## src/rtl/l1d_tag_array.sv

```systemverilog
// l1d_tag_array: 2-way tag/valid/LRU store with combinational lookup and one fill port
module l1d_tag_array #(
  parameter int SETS  = 64,
  parameter int TAG_W = 22
) (
  input  logic                    clk,
  input  logic                    rst_n,
  input  logic [$clog2(SETS)-1:0] rd_idx,
  input  logic [TAG_W-1:0]        rd_tag,
  output logic                    hit,
  output logic                    hit_way,
  output logic                    victim_way,
  input  logic                    lru_en,
  input  logic                    lru_way,
  input  logic                    inv_all,
  input  logic                    wr_en,
  input  logic [$clog2(SETS)-1:0] wr_idx,
  input  logic                    wr_way,
  input  logic [TAG_W-1:0]        wr_tag
);
  logic [TAG_W-1:0] tag0 [SETS];
  logic [TAG_W-1:0] tag1 [SETS];
  logic [SETS-1:0] vld0, vld1, lru;
  logic h0, h1;
  // lookup and victim choice: invalid way 0, then invalid way 1, then the LRU way
  always_comb begin
    h0 = vld0[rd_idx] && tag0[rd_idx] == rd_tag;
    h1 = vld1[rd_idx] && tag1[rd_idx] == rd_tag;
    hit = h0 || h1;
    hit_way = !h0;
    victim_way = !vld0[rd_idx] ? 1'b0 : !vld1[rd_idx] ? 1'b1 : lru[rd_idx];
  end
  // valid/LRU state; a fill overrides a same-set hit update, invalidate clears last
  always_ff @(posedge clk or negedge rst_n)
    if (!rst_n) begin
      vld0 <= '0;
      vld1 <= '0;
      lru <= '0;
    end else begin
      if (lru_en) lru[rd_idx] <= !lru_way;
      if (wr_en) lru[wr_idx] <= !wr_way;
      if (wr_en && !wr_way) vld0[wr_idx] <= 1'b1;
      if (wr_en && wr_way) vld1[wr_idx] <= 1'b1;
      if (inv_all) begin
        vld0 <= '0;
        vld1 <= '0;
      end
    end
  // tag storage needs no reset: valid bits qualify every compare
  always_ff @(posedge clk)
    if (wr_en) begin
      if (wr_way) tag1[wr_idx] <= wr_tag;
      else tag0[wr_idx] <= wr_tag;
    end
endmodule

```

## config.mk

```make
export PLATFORM = asap7
export DESIGN_NAME = l1d_tag_array
export DESIGN_NICKNAME = d
export VERILOG_FILES = /design/src/rtl/l1d_tag_array.sv
export SDC_FILE = /design/constraint.sdc
export NUM_CORES = 2
export LEC_CHECK = 0
export ABC_AREA = 0
export BUFFER_PORTS_ARGS = -buffer_cell BUFx2_ASAP7_75t_R
export CAP_MARGIN = 25
export CORE_MARGIN = 1
export CORE_UTILIZATION = 61
export CORNER = TC
export DETAILED_ROUTE_END_ITERATION = 10
export PLACE_DENSITY_LB_ADDON = 0.25
export SLEW_MARGIN = 0
export SYNTH_ARGS = -nofsm -noshare
export SYNTH_HDL_FRONTEND = slang
export SYNTH_SLANG_ARGS = --single-unit
```

## constraint.sdc

```tcl
# times in ps, capacitances in fF
create_clock -name clk -period 530 [get_ports clk]
set_input_delay 0 -clock clk [delete_from_list [all_inputs] [get_ports clk]]
set_output_delay 0 -clock clk [all_outputs]
set_load 1 [all_outputs]
```

# Word-level counts from Yosys, hierarchy flattened
# Memories as Yosys holds them, arrays and structs flattened.
# Index checks and enable logic that the tools add are counted.
dict set report word_totals {
  register_bits 192
  mem_bits_rw 2816
  in_bits 63
  out_inout_bits 3
  word_cells 51
  mem_count 2
}
dict set report op_classes {
  n_lt_le_gt_ge 4
  n_eq_ne 2
  mux 26
  n_bitwise 2
  reduce_logical 12
}
# memory words width read_ports rd_ports_with_merged_regs write_ports line
set mem_list {}
lappend mem_list {tag0 64 22 1 0 1 21} ;# logic [TAG_W-1:0] tag0 [SETS];
lappend mem_list {tag1 64 22 1 0 1 22} ;# logic [TAG_W-1:0] tag1 [SETS];
# cell n
set op_table {}
lappend op_table {{$mux 64} 6}
lappend op_table {{$bwmux 64} 2}
lappend op_table {{$or 64x64->64} 2}
lappend op_table {{$eq 22x22->1} 2}
lappend op_table {{$bmux 1 s6} 3}
lappend op_table {{$lt 6x7->1 const B} 2}
lappend op_table {{$mux 1} 13}
lappend op_table {{$demux 1 s6} 2}
lappend op_table {{$ge 6x1->1 const B} 2}
lappend op_table {{$logic_and 1x1->1} 6}
lappend op_table {{$reduce_bool 2->1} 2}
lappend op_table {{$logic_not 1->1} 3}
lappend op_table {{$logic_or 1x1->1} 1}

# Logic depth before layout (Yosys ltp)
dict set report depth {
  word_depth 8
  ltp_mapped 15
  depth_no_buf 10
}

# Worst setup path before layout
# OpenSTA, ideal clock, no wires.
dict set report synth_path {
  kind {input to output}
  start {input rd_idx[0]}
  end {output hit}
  arrival_time_ps 405.9
  t_required_ps 530.0
  slack_ps 124.1
  stages 14
  path_buffers 5
  path_cell_list {BUFx6f > BUFx12f > NAND3x2 > BUFx3 > BUFx2 > BUFx2 > OAI22x1 > OR4x1 > AOI22x1 > AND5x1 > XNOR2x2 > OR5x1 > OR5x1 > OAI21x1}
}
dict set report synth_between {
  elab_chain_len 4
}
# item line
set synth_rtl {}
lappend synth_rtl {{from (decl)} 8} ;# input logic [$clog2(SETS)-1:0] rd_idx,
lappend synth_rtl {{$mem_v2 64x22, or another cell as far along} n/a}
lappend synth_rtl {{$eq 22x22->1, or another cell as far along} 27} ;# h0 = vld0[rd_idx] && tag0[rd_idx] == rd_tag;
lappend synth_rtl {{$logic_and 1x1->1, on equally long branches} {27, 28}}
lappend synth_rtl {{$logic_or 1x1->1 *} 29} ;# hit = h0 || h1;
lappend synth_rtl {{to (decl)} 10} ;# output logic hit,
# Every way passes the cells marked *; elsewhere a longest branch is shown, timed or not. The select of a mux whose other input is x is not followed.

# Worst setup path in the final report
dict set report layout_path {
  start {input rd_idx[2]}
  end {output hit}
}
# The elaborated chain is that of the path after synthesis.

==> parameters.txt <==
Parameter                              Value

Timing
  Final worst-path cycle share    110.5%
  Crit path setup slack, layout    -55.43 ps
  Highest attainable clock frequency    1708 MHz
  Final hold viol count    0
  Hold slack    11.45 ps
  Number of pins exceeding their max-slew limit in the final report    0
  Worst Max-Slew Pin Slew    307.7 ps
  Final critical delay including setup and external delays    585.4 ps
  RSZ-0062 raised after global routing    true
  Maximum clock skew at final layout    0 ps
  Headroom to the max-slew limit    3.852%
  Final setup violation count    2

Power and ir drop
  Share of power burned in combinational logic    16.3%
  Maximum vdd drop    4281 µV
  Power density of the placed cells    8531 nW/µm²
  Cell leakage power    1.809 µW
  Sequential power share    49.7%
  Clock network power share    34.0%
  Cell internal pwr    13,030 µW
  Total net switching power    4465 µW
  Switching part of the total power    25.52%

Setup path
  Start-to-end type of the worst setup path    primary input to primary output
  Worst path arrival time    585 ps
  Worst Path Required    530 ps
  Longest individual stage delay on the worst path    60 ps
  Cell class contributing the biggest share of worst-path delay    simple AND/OR/NAND/NOR gates
  Buffering stage count on the worst path with inverters included    4
  Worst flop-to-flop path startpoint    lru[60]
  Worst Setup Start Kind    primary input
  Number of cell instances on the worst register-to-register path    5
  Critical path's slowest cell    OR4x1_ASAP7_75t_R
  Crit-path cells    BUFx6f -> NOR2x2 -> NAND2x2 -> BUFx10 -> BUFx24 -> OAI22x1 -> OR4x1 -> AO22x1 -> OR5x1 -> AO22x1 -> OR5x1 -> OR5x1 -> OAI21x1 -> BUFx3
  Worst reg2reg endpoint    lru[60]
  Element type at the critical path end    primary output
  R2r setup slk    361 ps
  Critical path peak fanout    57
  CP most frequent cell    OR5x1_ASAP7_75t_R

Synthesis
  Mean instance size in the synthesized netlist    0.1362 µm²
  Post-synth top flop    DFFHQNx1_ASAP7_75t_R
  Largest cells by area after synthesis    DFFHQNx1_ASAP7_75t_R 42%, AO21x1_ASAP7_75t_R 13%, NOR2x1_ASAP7_75t_R 12%, BUFx2_ASAP7_75t_R 5.3%, DFFASRHQNx1_ASAP7_75t_R 3.8%
  Post-Syn Instances    14,230
  Async set-reset flop share out of synthesis    6.383%
  Post-synthesis sequential element count    3,008
  Register area share after synthesis    46.12%
  Cell area after technology mapping    1938 µm²
  Proportion of netlist area held by the largest area contributor    42.37%
  Syn. warnings    1
  Largest area contributor in the netlist    DFFHQNx1_ASAP7_75t_R
  Number of unique standard cell types used by synthesis    51

Run
  Max-Cap Viols    0

Floorplan
  Vertical die dimension    58.37 µm
  Die Width    58.37 µm
  Io pins    66
  Die Outline Area    3407 µm²
  Count of standard-cell rows    208
  Core footprint    3163 µm²
  Initial cell density of the core    61.28%

Min path
  Hold Path End    tag0[35][4]
  Worst hold path cell count    6
  Class of the tightest hold or removal check    primary input to flip-flop
  Startpoint of the lowest-slack hold path    wr_tag[4]

Finish
  Proportion of layout cells with a drive suffix above 1    20.53%
  Most common cell after layout, fill and taps aside    AO21x1_ASAP7_75t_R
  Cell area after layout    2051 µm²
  Net count reported at finish    14,180
  Filler cell count in the final layout    14,670
  Most used cells in the layout excluding fill and tap cells    2,929 x AO21x1_ASAP7_75t_R, 2,816 x DFFHQNx1_ASAP7_75t_R, 2,660 x NOR2x1_ASAP7_75t_R
  Share of the core filled with cells in the final layout    64.83%
  Layout area overhead    5.795%
  Total area of multi-input combinational cells    911.9 µm²
  Storage element area    893.9 µm²
  Count of antenna diodes in the layout    0

CTS
  Total CTS buffers    161
  H-tree levels    4
  Master cell of the clock root buffer    BUFx16f_ASAP7_75t_R
  Number of buffers on the longest clock path    4
  Number of sinks handled by clock tree synthesis    3,008
  Clk Latency, worst-skew pair    130 ps
  CTS tree    done
  Clock input transition at the sequential cells of the worst setup and hold paths    17 ps

Status
  Outcome    finished with violations
  Violated checks    negative setup slack

Global routing
  Overflow left after global routing    0
  Number of global-route vias before repair    120,600
  Global-route wire length before repair    82.89 mm
  GRT Total Usage    20.31%
  Maximum number of pins on one net before global-route repair    98

Routing
  DR WL/cell    4.052 µm
  Via count    142,900
  DRT Pass-1 Iters    6
  Vias/cell    9.608
  Post-detailed-route DRC marker count    0
  Number of violations reported at the end of detailed-routing iteration 0    4,290
  Number of nets still failing antenna checks after routing    0
  Wirelength, routed    60.26 mm

Placement
  I/O Buffers    65
  Weighted congestion at the end of routability-driven global placement    0.6776
  Area post-placement    1946 µm²
  DP HPWL    39.80 mm
synthesized netlist by cell type, types with 2 or more instances:
master,instances
AND2x2_ASAP7_75t_R,286
AND3x1_ASAP7_75t_R,216
AND4x1_ASAP7_75t_R,137
AND5x1_ASAP7_75t_R,10
AO211x2_ASAP7_75t_R,7
AO21x1_ASAP7_75t_R,2929
AO221x1_ASAP7_75t_R,64
AO222x2_ASAP7_75t_R,8
AO22x1_ASAP7_75t_R,21
AO31x2_ASAP7_75t_R,27
AO32x1_ASAP7_75t_R,57
AO33x2_ASAP7_75t_R,4
AOI211x1_ASAP7_75t_R,22
AOI21x1_ASAP7_75t_R,60
AOI221x1_ASAP7_75t_R,10
AOI22x1_ASAP7_75t_R,32
BUFx2_ASAP7_75t_R,1410
BUFx3_ASAP7_75t_R,60
BUFx6f_ASAP7_75t_R,7
DFFASRHQNx1_ASAP7_75t_R,192
DFFHQNx1_ASAP7_75t_R,2816
INVx1_ASAP7_75t_R,518
NAND2x1_ASAP7_75t_R,423
NAND2x2_ASAP7_75t_R,5
NAND3x1_ASAP7_75t_R,7
NOR2x1_ASAP7_75t_R,2660
NOR2x2_ASAP7_75t_R,2
NOR3x1_ASAP7_75t_R,9
OA211x2_ASAP7_75t_R,359
OA21x2_ASAP7_75t_R,302
OA221x2_ASAP7_75t_R,2
OA222x2_ASAP7_75t_R,50
OA22x2_ASAP7_75t_R,377
OA31x2_ASAP7_75t_R,36
OA33x2_ASAP7_75t_R,46
OAI21x1_ASAP7_75t_R,49
OAI22x1_ASAP7_75t_R,457
OR2x2_ASAP7_75t_R,81
OR3x1_ASAP7_75t_R,226
OR4x1_ASAP7_75t_R,201
OR5x1_ASAP7_75t_R,17
XNOR2x2_ASAP7_75t_R,17
XOR2x2_ASAP7_75t_R,5
layer usage:
layer / up-vias / GRT usage, % / part of all wire (%) / wire, µm
M5: 135 / 7.739 / 6.3 / 3787
M7: - / 0 / 0.0050 / 3
M4: 1769 / 9.080 / 19 / 11240
M6: 2 / 0.1367 / 0.29 / 172
M1: 48460 / - / - / -
M2: 77890 / 42.85 / 28 / 17100
M3: 14620 / 40.33 / 46 / 27960
cells by family (layout without fill, tap and decap cells):
family / Yosys count / in the layout / share of synthesized area [%]
AO/OA/AOI/OAI: 4919 / 4919 / 27.15
AND/OR/NAND/NOR: 4282 / 4282 / 19.72
flip-flops: 3008 / 3008 / 46.12
buffers and inverters: 2000 / 1821 / 6.827
XOR/XNOR: 22 / 22 / 0.1820
other: 1 / 192 / 0.002257
worst register-to-register path, stage by stage (launching register included):
cell and delay, ps:
DFFASRHQNx1_ASAP7_75t_R 63, OA21x2_ASAP7_75t_R 25, NOR2x1_ASAP7_75t_R 11, BUFx2_ASAP7_75t_R 18, AO21x1_ASAP7_75t_R 18, BUFx2_ASAP7_75t_R 18
registers in the layout (all words and copies together) (netlist names):
signal / flops
tag0: 1408
lru: 64
vld1: 64
vld0: 64
tag1: 1408
stage by stage:
stage	std cells	power [µW]	worst slack (ps)	setup TNS (ps)
after floorplan	14420	11140	124.1	0
after global placement	14370	11580	-38.38	-73.31
after detailed placement	14370	11630	-33.90	-67.54
after CTS	14860	17390	-66.69	-132.8
after global routing	14870	17740	-63.33	-124.9
final	14870	17490	-55.43	-106.7
cell type report:
cell class | instances | area share, %
multi-input combinational | 9223 | 44.47
tap | 626 | 0.8902
sequential | 3008 | 43.60
inverter | 520 | 1.121
clock inverter | 47 | 0.2809
clock buffer | 240 | 4.002
timing repair buffer | 1014 | 5.228
tie | 192 | 0.4096
power groups by stage:
stage	Combinational, µW	Sequential, µW	Clock [µW]
after detailed placement	2740	8900	0
after CTS	2790	8700	5900
after global placement	2700	8880	0
after global routing	2930	8730	6090
final	2850	8690	5950
after floorplan	2320	8820	0
worst max path at each step:
stage / startpoint / end / slack [ps] / cells past startpoint
after floorplan: rd_idx[0] / hit / 124 / 14
after global placement: rd_idx[0] / hit / -38 / 12
after detailed placement: rd_idx[0] / hit / -34 / 15
after CTS: tag0[29][10] / hit_way / -67 / 11
after global routing: tag1[51][18] / hit / -63 / 11
final: rd_idx[2] / hit / -55 / 14
repair_timing:
action	4_1_cts	5_1_grt
pin swaps	12	5
hold endpoints to repair	2579	0
setup endpoints to repair	2	2
hold buffers	204	0
setup buffers	1	11
(Power assumes the default switching activity.)
